--- src/rtl/countdown_timer.sv ---
// Down-counting HH:MM:SS timer. It is advanced by a 1 Hz tick enable and controlled by button pulses.
// An expiry hold with a blinking buzzer ends with an automatic reload of the preset time.
module countdown_timer #(
    parameter int HR_MAX      = 23,
    parameter int EXPIRE_HOLD = 30
) (
    input  logic       clk,
    input  logic       reset,
    input  logic       tick,
    input  logic       inc_min,
    input  logic       inc_hr,
    input  logic       start_stop,
    input  logic       clear,
    output logic [7:0] sec,
    output logic [7:0] min,
    output logic [7:0] hrs,
    output logic       running,
    output logic       expired,
    output logic       buzzer
);

    localparam int                HOLD_W      = $clog2(EXPIRE_HOLD + 1);
    localparam logic [7:0]        HR_MAX_C    = 8'(HR_MAX);
    localparam logic [7:0]        SIXTY_M1_C  = 8'd59;
    localparam logic [HOLD_W-1:0] HOLD_LAST_C = HOLD_W'(EXPIRE_HOLD);

    typedef enum logic [1:0] {
        ST_IDLE    = 2'd0,
        ST_RUN     = 2'd1,
        ST_PAUSE   = 2'd2,
        ST_EXPIRED = 2'd3
    } state_t;

    state_t            state_r, state_s;
    logic [7:0]        pre_sec_r, pre_min_r, pre_hrs_r;
    logic [7:0]        pre_sec_s, pre_min_s, pre_hrs_s;
    logic [7:0]        sec_s, min_s, hrs_s;
    logic [7:0]        dec_sec_s, dec_min_s, dec_hrs_s;
    logic              dec_zero_s, cnt_zero_s;
    logic              blink_r, blink_s;
    logic [HOLD_W-1:0] hold_r, hold_s, hold_inc_s;

    // Mixed-radix decrement of the current count; it saturates at zero.
    always_comb begin
        dec_sec_s = sec;
        dec_min_s = min;
        dec_hrs_s = hrs;
        if (sec != 8'd0) begin
            dec_sec_s = sec - 8'd1;
        end else if (min != 8'd0) begin
            dec_sec_s = SIXTY_M1_C;
            dec_min_s = min - 8'd1;
        end else if (hrs != 8'd0) begin
            dec_sec_s = SIXTY_M1_C;
            dec_min_s = SIXTY_M1_C;
            dec_hrs_s = hrs - 8'd1;
        end else begin
            dec_sec_s = 8'd0;
        end
        dec_zero_s = (dec_sec_s == 8'd0) && (dec_min_s == 8'd0) && (dec_hrs_s == 8'd0);
        cnt_zero_s = (sec == 8'd0) && (min == 8'd0) && (hrs == 8'd0);
        hold_inc_s = hold_r + HOLD_W'(1);
    end

    // Next-state logic. Priority is clear, then start_stop, then tick, then the increment pulses.
    always_comb begin
        state_s   = state_r;
        sec_s     = sec;
        min_s     = min;
        hrs_s     = hrs;
        pre_sec_s = pre_sec_r;
        pre_min_s = pre_min_r;
        pre_hrs_s = pre_hrs_r;
        blink_s   = blink_r;
        hold_s    = hold_r;
        case (state_r)
            ST_IDLE: begin
                if (clear) begin
                    sec_s     = 8'd0;
                    min_s     = 8'd0;
                    hrs_s     = 8'd0;
                    pre_sec_s = 8'd0;
                    pre_min_s = 8'd0;
                    pre_hrs_s = 8'd0;
                end else if (start_stop) begin
                    if (!cnt_zero_s) begin
                        pre_sec_s = sec;
                        pre_min_s = min;
                        pre_hrs_s = hrs;
                        state_s   = ST_RUN;
                    end else begin
                        state_s = ST_IDLE;
                    end
                end else begin
                    if (inc_min) begin
                        min_s = (min == SIXTY_M1_C) ? 8'd0 : min + 8'd1;
                    end else begin
                        min_s = min;
                    end
                    if (inc_hr) begin
                        hrs_s = (hrs == HR_MAX_C) ? 8'd0 : hrs + 8'd1;
                    end else begin
                        hrs_s = hrs;
                    end
                end
            end
            ST_RUN: begin
                if (clear) begin
                    sec_s   = pre_sec_r;
                    min_s   = pre_min_r;
                    hrs_s   = pre_hrs_r;
                    state_s = ST_IDLE;
                end else if (start_stop) begin
                    state_s = ST_PAUSE;
                end else if (tick) begin
                    sec_s = dec_sec_s;
                    min_s = dec_min_s;
                    hrs_s = dec_hrs_s;
                    if (dec_zero_s) begin
                        state_s = ST_EXPIRED;
                        blink_s = 1'b1;
                        hold_s  = '0;
                    end else begin
                        state_s = ST_RUN;
                    end
                end else begin
                    state_s = ST_RUN;
                end
            end
            ST_PAUSE: begin
                if (clear) begin
                    sec_s   = pre_sec_r;
                    min_s   = pre_min_r;
                    hrs_s   = pre_hrs_r;
                    state_s = ST_IDLE;
                end else if (start_stop) begin
                    state_s = ST_RUN;
                end else begin
                    state_s = ST_PAUSE;
                end
            end
            ST_EXPIRED: begin
                if (clear || start_stop || (tick && (hold_inc_s == HOLD_LAST_C))) begin
                    sec_s   = pre_sec_r;
                    min_s   = pre_min_r;
                    hrs_s   = pre_hrs_r;
                    blink_s = 1'b0;
                    hold_s  = '0;
                    state_s = ST_IDLE;
                end else if (tick) begin
                    blink_s = ~blink_r;
                    hold_s  = hold_inc_s;
                end else begin
                    state_s = ST_EXPIRED;
                end
            end
            default: begin
                state_s = ST_IDLE;
                blink_s = 1'b0;
                hold_s  = '0;
            end
        endcase
    end

    // State, count, preset and registered status outputs.
    always_ff @(posedge clk or posedge reset) begin
        if (reset) begin
            state_r   <= ST_IDLE;
            sec       <= 8'd0;
            min       <= 8'd0;
            hrs       <= 8'd0;
            pre_sec_r <= 8'd0;
            pre_min_r <= 8'd0;
            pre_hrs_r <= 8'd0;
            blink_r   <= 1'b0;
            hold_r    <= '0;
            running   <= 1'b0;
            expired   <= 1'b0;
            buzzer    <= 1'b0;
        end else begin
            state_r   <= state_s;
            sec       <= sec_s;
            min       <= min_s;
            hrs       <= hrs_s;
            pre_sec_r <= pre_sec_s;
            pre_min_r <= pre_min_s;
            pre_hrs_r <= pre_hrs_s;
            blink_r   <= blink_s;
            hold_r    <= hold_s;
            running   <= (state_s == ST_RUN);
            expired   <= (state_s == ST_EXPIRED);
            buzzer    <= (state_s == ST_EXPIRED) && blink_s;
        end
    end

endmodule

--- config.mk ---
export PLATFORM = asap7
export DESIGN_NAME = countdown_timer
export DESIGN_NICKNAME = d
export VERILOG_FILES = /design/src/rtl/countdown_timer.sv
export SDC_FILE = /design/constraint.sdc
export NUM_CORES = 1
export LEC_CHECK = 0
export ABC_AREA = 1
export BUFFER_PORTS_ARGS = -buffer_cell BUFx2_ASAP7_75t_R
export CAP_MARGIN = 20
export CORE_ASPECT_RATIO = 0.5
export CORE_MARGIN = 1.5
export CORE_UTILIZATION = 50
export CORNER = BC
export DETAILED_ROUTE_END_ITERATION = 6
export PLACE_DENSITY = 0.67
export SYNTH_ARGS = -nofsm -noshare
export SYNTH_HDL_FRONTEND = slang
export SYNTH_SLANG_ARGS = --single-unit
--- constraint.sdc ---
# times in ps, capacitances in fF
create_clock -name clk -period 390 [get_ports clk]
set_input_delay 39 -clock clk [delete_from_list [all_inputs] [get_ports clk]]
set_output_delay 39 -clock clk [all_outputs]
set_load 5 [all_outputs]
==> impl_metrics.ini, run 1 <==
[clock_tree]
postCtsHoldBufs = 0
clk_path_buf_depth = 2
insertion_delay_ps = 47
buffers_inserted_during_post_cts_setup_optimization = 0
cts_tree = built
clock_sinks = 59
cts_inserted_buffers = 9
worst_setup_hold_path_clk_slew_ps = 16
clk_root_buffer_cell = BUFx4_ASAP7_75t_R
ctsResizeCount = 0
cts-htree-levels = 3

[timing]
fmax_ghz = 2.89
finalHoldViolations = 0
finalMaxSlewViolations = 0
timing.slew.headroom_pct = 36.5
final_critical_path_setup_slack_ps = 44.2
rsz0062_at_grt = no
min_period_ps = 346
final-setup-viol-count = 0
final.period_utilization_pct = 88.7
worst_slew_pin_slew_ps = 203
final.setup.tns_ps = 0
skew_ps = 3.67
timing.hold.ws_ps = 14.7

[route]
route.final.wire_length_mm = 1.67
drt_first_pass_iters = 3
via_per_inst = 7.48
remaining_drc_errors = 0
detailroute.via_count = 5740
route.antenna.remaining_nets = 0
mean_routed_wirelength_per_cell_um = 2.18
detailed_routed_wire_length_on_m4_um = 175
m2_length_um = 720
drt_first_iter_violations = 143
wl_m3_um = 746

[power]
totalPowerFinal_mw = 1.45
total_power_per_unit_cell_area_nw_per_um2 = 18100
power.leakage_nw = 44.1
ir_worst_vdd_uv = 4430

[layout]
instances_no_fill = 767
final_net_count = 707
n_antenna_cell = 0
final_core_utilization_pct = 56.0
layout_stage_area_growth_over_the_synthesis_result_pct = 9.29
stdcell_area_um2 = 80.3
drive_above_1_share_pct = 22.1

[place]
numPortBuffers = 33
place.detailed.hpwl_mm = 1.22
dpl.cell_count = 751
place.gp.congestion = 0.604
dpl-instance-area_um2 = 78.3
place_ws_ps = 50.2

[synthesis]
async_flop_share_pct = 100
average_size_of_a_mapped_cell_um2 = 0.118
yosys_warnings = 1
ys_types = 34
syn_inst = 622
syn-cell-area_um2 = 73.5
synth_area_leader_cell = DFFASRHQNx1_ASAP7_75t_R
yosysTopAreaCellShare_pct = 30.4
ys_ff_latch = 59
yosysSeqAreaShare_pct = 30.4
synthFlopType = DFFASRHQNx1_ASAP7_75t_R
synthMostInstantiatedCell = INVx1_ASAP7_75t_R
yosys-top-cells-area = DFFASRHQNx1_ASAP7_75t_R (30%), AO21x1_ASAP7_75t_R (9.6%), NAND2x1_ASAP7_75t_R (6.4%)
synth.top_cells.by_count = INVx1_ASAP7_75t_R (105), AO21x1_ASAP7_75t_R (81), DFFASRHQNx1_ASAP7_75t_R (59)

[global_route]
grt_max_degree = 60
grt_pass1_vias = 5106
globalRoute.totalOverflow = 0
first_pass_grt_wire_length_mm = 2.66
groute.usage.overall_pct = 8.75

[critical_path]
cp_top_family = simple AND/OR/NAND/NOR gates
cp_max_fo = 11
type_of_destination_of_the_critical_path = register
cpMaxStageDelayCell = DFFASRHQNx1_ASAP7_75t_R
critPathKind = reg2reg
path_buf_inv = 2
required_ps = 422
cp.arrival_ps = 378
critical_path.most_common_cell = NAND2x2_ASAP7_75t_R
startpoint_type_of_the_worst_setup_path = register
timing.critical_path.cells = NAND2x2 -> NOR2x2 -> NAND2x2 -> NOR2x2 -> NAND2x2 -> INVx2 -> OAI21x1 -> NOR2x1 -> NAND2x2 -> INVx2 -> NAND2x1 -> NOR2x1 -> AOI21x1 -> NOR2x2 -> OAI21x1
slowest_delay_ps = 58

[die]
die_area_um2 = 233
placement_rows = 31
die_width_um = 20.1
die-height_um = 11.6
design.core.area_um2 = 143
initial_core_util_pct = 51.3
design.portCount = 34

[run]
drv_cap = 0

[hold_path]
hold_path_class = in2reg

[status]
outcome = finished clean
==> logic make-up (layout without fill, tap and decap cells) <==
| kind of cell | after synthesis | in the layout | share of synthesized area [%] |
|---|---|---|---|
| AND/OR/NAND/NOR | 214 | 214 | 29.4 |
| AO/OA/AOI/OAI | 197 | 197 | 27.8 |
| buffers and inverters | 141 | 166 | 10.1 |
| flip-flops | 59 | 59 | 30.4 |
| XOR/XNOR | 10 | 10 | 2.18 |
| other | 1 | 59 | 0.0595 |
==> area by class of cell <==
cell class                      count  area [um2]
Fill cell                         838        63.0
Multi-Input combinational cell    421        43.7
Sequential cell                    59        22.4
Inverter                          112        5.03
Timing Repair Buffer               38        2.84
Tie cell                           59        2.58
Clock buffer                       14        1.85
Tap cell                           62        1.81
Clock inverter                      2       0.175
==> cells in the final DEF, fill, tap and decap left out, drive strengths merged, types with 3 or more instances in the layout <==
cell type  Yosys  routed
NAND2         63      63
NOR3           8       8
NAND3         16      16
OAI21         31      31
AO32          12      12
AND4           4       4
BUF           29      52
AND2          26      26
TIEHI          1      59
OA21          40      40
NOR2          57      57
AND3          36      36
AOI21         16      16
INV          112     114
AOI22          6       6
AO21          81      81
DFFASRHQN     59      59
OR4            3       3
XOR2           9       9
AO22           7       7
==> worst paths after layout <==
kind                       cells past startpoint    startpoint            to  slack [ps]
max                                           15        min[0]     hold_r[3]          44
min                                            3    start_stop    state_r[1]          15
max reg2reg                                   15        min[0]     hold_r[3]          44
min reg2reg                                    1  pre_sec_r[0]  pre_sec_r[0]          40
max in group asynchronous                      2         reset        hrs[1]         313
min in group asynchronous                      2         reset        sec[5]          36
==> worst register-to-register path: cells and delay by family, from the launching register on <==
| family | cells | stage delay [ps] |
|---|---|---|
| AOI/OAI and AO/OA | 3 | 45 |
| DFF | 1 | 58 |
| buffers and inverters | 2 | 21 |
| and+or+nand+nor | 10 | 208 |
==> routing by layer <==
layer / track usage, % / part of all wire, %
M6: 0 / 0
M2: 22.7 / 43
M7: 0 / 0
M5: 1.57 / 1.7
M4: 2.61 / 10
M3: 15.8 / 45
==> state kept, by name, summed over array words and instances (netlist names), 2 cells and up <==
register   cells
state_r        2
hold_r         5
sec            8
min            8
pre_min_r      8
pre_hrs_r      8
hrs            8
pre_sec_r      8
==> power breakdown <==
part	leakage [nW]	total, mW	switching, mW	internal, mW
Clock	1.65	0.211	0.0902	0.121
Combinational	36.3	0.934	0.595	0.339
Sequential	6.22	0.308	0.0666	0.241
Power figures use the tool's default switching activity.
==> run 2: changes to the inputs <==
--- a/config.mk
+++ b/config.mk
@@ -5,9 +5,10 @@
 export SDC_FILE = /design/constraint.sdc
 export NUM_CORES = 1
 export LEC_CHECK = 0
-export ABC_AREA = 1
+export ABC_AREA = 0
+export ABC_CLOCK_PERIOD_IN_PS = 390
 export BUFFER_PORTS_ARGS = -buffer_cell BUFx2_ASAP7_75t_R
-export CAP_MARGIN = 20
+export CAP_MARGIN = 30
 export CORE_ASPECT_RATIO = 0.5
 export CORE_MARGIN = 1.5
 export CORE_UTILIZATION = 50
==> run 2 against run 1 <==
Hold slack got worse by 7.0 ps. Register-to-register slack improved by 43 ps. Cell count fell by 21%. Clock power fell by 9%. Clock-buffer cell count is 1 lower. Cell area decreased by 14%. Utilization decreased by 0.44 points. Largest cell class unchanged.
==> impl_metrics.ini, run 2 <==
[global_route]
grt_pass1_vias = 4316
grt_max_degree = 60
globalRoute.totalOverflow = 0
first_pass_grt_wire_length_mm = 2.26
groute.usage.overall_pct = 8.34

[synthesis]
synthFlopType = DFFASRHQNx1_ASAP7_75t_R
synth_compound_area_share_pct = 27.5
share_of_synthesized_cell_area_in_full_adder_half_adder_and_majority_cells_pct = 0
average_size_of_a_mapped_cell_um2 = 0.133
yosysSeqAreaShare_pct = 35.2
synth_comb_area_leader = compound AO/OA/AOI/OAI gates
synth.top_cells.by_count = DFFASRHQNx1_ASAP7_75t_R (59), INVx1_ASAP7_75t_R (48), OR3x1_ASAP7_75t_R (47)
synthMostInstantiatedCell = DFFASRHQNx1_ASAP7_75t_R
synth_simple_gate_area_share_pct = 24.7
syn_inst = 480
syn-cell-area_um2 = 63.6
ys_types = 37
yosys_warnings = 1
synthXorXnorAreaFrac_pct = 4.03
yosysTopAreaCellShare_pct = 35.2
yosys-top-cells-area = DFFASRHQNx1_ASAP7_75t_R (35%), OR3x1_ASAP7_75t_R (6.5%), OAI21x1_ASAP7_75t_R (5.5%)
async_flop_share_pct = 100
ys_ff_latch = 59
synth_area_leader_cell = DFFASRHQNx1_ASAP7_75t_R

[place]
place_ws_ps = 91.4
place.detailed.hpwl_mm = 1.01
place.gp.congestion = 0.581
numPortBuffers = 33

[layout]
final_net_count = 551
drive_above_1_share_pct = 30.1
commonest_cells_after_routing_fill_and_taps_aside = DFFASRHQNx1_ASAP7_75t_R (59), TIEHIx1_ASAP7_75t_R (59), INVx1_ASAP7_75t_R (47), OR3x1_ASAP7_75t_R (47), BUFx2_ASAP7_75t_R (34)
final_core_utilization_pct = 55.6
layout_stage_area_growth_over_the_synthesis_result_pct = 9.01
n_antenna_cell = 0

[route]
route.antenna.remaining_nets = 0
detailroute.via_count = 4975
drt_first_pass_iters = 4
route.final.wire_length_mm = 1.43
drt_first_iter_violations = 181
via_per_inst = 8.20
mean_routed_wirelength_per_cell_um = 2.36
remaining_drc_errors = 0

[run]
drv_cap = 0

[critical_path]
path_buf_inv = 0
regToRegStartpoint = min[0]
cp.arrival_ps = 336
cp_top_family = simple AND/OR/NAND/NOR gates
critPathKind = reg2reg
worst_r2r_endpoint = blink_r
slowest_delay_ps = 63
type_of_destination_of_the_critical_path = register
r2r_setup_slack_ps = 87
cp_max_fo = 9
startpoint_type_of_the_worst_setup_path = register
cpMaxStageDelayCell = DFFASRHQNx1_ASAP7_75t_R
critical_path.most_common_cell = AND4x1_ASAP7_75t_R
r2r_cells = 8
timing.critical_path.cells = AND4x1 -> AND2x4 -> AND3x4 -> OA211x2 -> AND4x1 -> AND5x2 -> AO32x1 -> AO211x2
required_ps = 423

[power]
power.leakage_nw = 35.0
total_power_per_unit_cell_area_nw_per_um2 = 10800
ir_worst_vdd_uv = 3160

[die]
design.portCount = 34
design.core.area_um2 = 125
initial_core_util_pct = 51.0
die_area_um2 = 208
die_width_um = 19.0
die-height_um = 11.0
placement_rows = 29

[timing]
finalHoldViolations = 0
finalMaxSlewViolations = 0
timing.slew.headroom_pct = 55.4
skew_ps = 3.44
fmax_ghz = 3.30
final.setup.tns_ps = 0
final_critical_path_setup_slack_ps = 87.2
worst_slew_pin_slew_ps = 143
final.period_utilization_pct = 77.6
min_period_ps = 303
rsz0062_at_grt = no
final-setup-viol-count = 0

[clock_tree]
cts_inserted_buffers = 9
buffers_inserted_during_post_cts_setup_optimization = 0
insertion_delay_ps = 47
cts-htree-levels = 3
clk_path_buf_depth = 2
clk_root_buffer_cell = BUFx4_ASAP7_75t_R
clock_sinks = 59
ctsResizeCount = 0
cts_tree = built
worst_setup_hold_path_clk_slew_ps = 17
postCtsHoldBufs = 0

[hold_path]
hold_path_class = in2async

[status]
outcome = finished clean
## run 2: cell types whose count changed in the layout (fill, tap and decap cells not counted), sizes merged, moves of 17 or more
cell,delta
AND3,-17
AND4,+18
AO21,-52
INV,-63
NAND2,-45
NOR2,-40
OA211,+18
OR3,+47
## run 2: per-layer routing
| layer | vias up | wire length, um | track usage (%) |
|---|---|---|---|
| M3 | 338 | 632 | 15.0 |
| M2 | 2815 | 614 | 22.1 |
| M4 | 34 | 154 | 1.97 |
| M5 | 0 | 28 | 1.66 |
| M6 | 0 | 0 | 0 |
| M1 | 1788 | - | - |
| M7 | - | 0 | 0 |
## run 2: report_power, final
group	internal, mW	total, mW	switching (mW)	leakage, nW
clock	0.102	0.192	0.0898	1.42
sequential	0.196	0.247	0.0504	6.29
combinational	0.142	0.309	0.167	27.3
total	0.441	0.748	0.307	35.0
## run 2: layout make-up
cell class | count | area, um2
Clock buffer | 13 | 1.57
Clock inverter | 3 | 0.233
Fill cell | 702 | 55.4
Inverter | 48 | 2.11
Multi-Input combinational cell | 330 | 35.8
Sequential cell | 59 | 22.4
Tap cell | 58 | 1.69
Tie cell | 59 | 2.58
Timing Repair Buffer | 37 | 2.99
## run 2: how the worst max path moves through the flow
stage | depth (start not counted) | end | startpoint
final | 8 | blink_r | min[0]
after global routing | 8 | blink_r | min[0]
after CTS | 8 | blink_r | min[0]
after detailed placement | 8 | blink_r | min[0]
after global placement | 8 | blink_r | min[0]
after floorplan | 8 | blink_r | sec[2]
## run 2: worst reg2reg max path, stage by stage, from the launching register on
cell and delay (ps):
DFFASRHQNx1_ASAP7_75t_R 63, AND4x1_ASAP7_75t_R 52, AND2x4_ASAP7_75t_R 25, AND3x4_ASAP7_75t_R 26, OA211x2_ASAP7_75t_R 21, AND4x1_ASAP7_75t_R 26
AND5x2_ASAP7_75t_R 33, AO32x1_ASAP7_75t_R 23, AO211x2_ASAP7_75t_R 21
## run 2: through the flow
step	power [mW]	cells	hold slack (ps)	area, um2
2_1_floorplan	0.529	538	36.2	66.2
3_3_place_gp	0.557	590	37.2	67.2
3_5_place_dp	0.558	590	37.5	67.2
4_1_cts	0.748	606	15.8	69.0
5_1_grt	0.773	607	8.22	69.4
6_report	0.748	607	7.67	69.4
## run 2: kinds of logic after synthesis
kind of cell / count (synthesis)
xor+xnor: 16
flops: 59
compound gates: 149
buf+inv: 90
other cells: 1
simple gates: 165
==> run 3: changes to the inputs <==
--- a/config.mk
+++ b/config.mk
@@ -6,7 +6,7 @@
 export NUM_CORES = 1
 export LEC_CHECK = 0
 export ABC_AREA = 0
-export ABC_CLOCK_PERIOD_IN_PS = 390
+export ABC_CLOCK_PERIOD_IN_PS = 287
 export BUFFER_PORTS_ARGS = -buffer_cell BUFx2_ASAP7_75t_R
 export CAP_MARGIN = 30
 export CORE_ASPECT_RATIO = 0.5
==> constraint.sdc (replaced) <==
# times in ps, capacitances in fF
create_clock -name clk -period 287 [get_ports clk]
set_input_delay 28.7 -clock clk [delete_from_list [all_inputs] [get_ports clk]]
set_output_delay 28.7 -clock clk [all_outputs]
set_load 5 [all_outputs]
==> run 3 against run 2 <==
Clock power rose by 38%. First-iteration DRC count fell by 16%. Wire length rose by 3.7%. Fmax rose by 7.2%. Global-route usage rose by 0.17 points. Hold slack got worse by 1.1 ps. Critical path type unchanged.
==> impl_metrics.ini, run 3 (same netlist as run 2, synthesis figures left out) <==
[power]
ir_worst_vdd_uv = 4780
power.leakage_nw = 37.9
total_power_per_unit_cell_area_nw_per_um2 = 14700
totalPowerFinal_mw = 1.06

[clock_tree]
cts-htree-levels = 3
cts_inserted_buffers = 9
clk_root_buffer_cell = BUFx4_ASAP7_75t_R
cts_tree = built
clock_sinks = 59
worst_setup_hold_path_clk_slew_ps = 16
clk_path_buf_depth = 2
ctsResizeCount = 0
insertion_delay_ps = 47

[critical_path]
type_of_destination_of_the_critical_path = register
startpoint_type_of_the_worst_setup_path = register
required_ps = 320
cp.arrival_ps = 316
cp_max_fo = 7
critPathKind = reg2reg

[timing]
final_critical_path_setup_slack_ps = 4.51
final.setup.tns_ps = 0
finalMaxSlewViolations = 0
skew_ps = 3.28
finalHoldViolations = 0
timing.slew.headroom_pct = 66.6
rsz0062_at_grt = no
final.period_utilization_pct = 98.4
min_period_ps = 282
worst_slew_pin_slew_ps = 107
final-setup-viol-count = 0
fmax_ghz = 3.54

[global_route]
grt_max_degree = 33
globalRoute.totalOverflow = 0
groute.usage.overall_pct = 8.51
first_pass_grt_wire_length_mm = 2.29
grt_pass1_vias = 4370

[route]
route.antenna.remaining_nets = 0
drt_first_pass_iters = 4
route.final.wire_length_mm = 1.48
via_per_inst = 7.97
detailed_routed_wire_length_on_m4_um = 181
wl_m3_um = 663
mean_routed_wirelength_per_cell_um = 2.32
remaining_drc_errors = 0
drt_first_iter_violations = 152
m2_length_um = 608
detailroute.via_count = 5099

[layout]
n_antenna_cell = 0
final_net_count = 585
commonest_cells_after_routing_fill_and_taps_aside = DFFASRHQNx1_ASAP7_75t_R (59), TIEHIx1_ASAP7_75t_R (59), INVx1_ASAP7_75t_R (47), OR3x1_ASAP7_75t_R (47), BUFx3_ASAP7_75t_R (37)
fill_cells = 672
layout_stage_area_growth_over_the_synthesis_result_pct = 13.3
instances_no_fill = 640
drive_above_1_share_pct = 34.0
stdcell_area_um2 = 72.1

[die]
die_area_um2 = 208
die_width_um = 19.0
die-height_um = 11.0
initial_core_util_pct = 51.0
design.portCount = 34
design.core.area_um2 = 125
placement_rows = 29

[place]
dpl-instance-area_um2 = 70.1
numPortBuffers = 33
place.gp.congestion = 0.584
place_ws_ps = 6.95
place.detailed.hpwl_mm = 1.10
dpl.cell_count = 623

[hold_path]
hold_path_class = in2async

[status]
outcome = finished clean

[run]
drv_cap = 0
## run 3: changes by cell type in the layout (fill, tap and decap cells not counted), sizes merged
cell / before / now
BUF: 50 / 83
## run 3: per-stage QoR
step	hold slack, ps	utilization, %
final	6.53	57.8
after global routing	4.92	57.8
after detailed placement	37.6	56.2
after floorplan	36.2	-
after CTS	5.02	57.7
after global placement	37.3	56.2
## run 3: final timing paths
path | depth (start not counted) | to | slack [ps] | start
setup / recovery | 8 | blink_r | 5 | sec[3]
setup reg to reg | 8 | blink_r | 5 | sec[3]
min in group clk | 2 | blink_r | 7 | tick
hold reg to reg | 1 | pre_sec_r[7] | 37 | pre_sec_r[7]
max in group asynchronous | 4 | pre_sec_r[6] | 204 | reset
hold / removal | 3 | pre_hrs_r[6] | 7 | reset
## run 3: area by class of cell
cell class | instances | area (um2) | area share (%)
Tap cell | 58 | 1.69 | 2.35
Timing Repair Buffer | 71 | 5.72 | 7.93
Tie cell | 59 | 2.58 | 3.58
Inverter | 48 | 2.11 | 2.93
Clock inverter | 3 | 0.233 | 0.324
Sequential cell | 59 | 22.4 | 31.0
Multi-Input combinational cell | 330 | 35.8 | 49.7
Clock buffer | 12 | 1.56 | 2.16
## run 3: metal layers
layer	up-vias	share of wire [%]	track usage [%]
M4	34	12	2.56
M6	0	0	0
M5	0	2.0	1.78
M1	1855	-	-
M7	-	0	0
M3	386	45	15.3
M2	2824	41	21.9
## run 3: power breakdown
part	total, mW	switching [mW]	internal (mW)
clock	0.265	0.123	0.142
sequential	0.301	0.0337	0.267
combinational	0.494	0.273	0.220
## run 3: worst max-delay path: stages (launching register included)
cell	delay (ps)
DFFASRHQNx1_ASAP7_75t_R	54
AND5x2_ASAP7_75t_R	32
AND4x2_ASAP7_75t_R	35
AND5x1_ASAP7_75t_R	32
OA21x2_ASAP7_75t_R	18
AND3x4_ASAP7_75t_R	20
AND5x2_ASAP7_75t_R	32
AO32x1_ASAP7_75t_R	22
AO211x2_ASAP7_75t_R	21
## run 3: what timing repair did
item	in CTS	in global routing
endpoints found under the setup margin	0	1
setup buffers	0	1
hold endpoints to repair	3	0
hold buffers	1	0
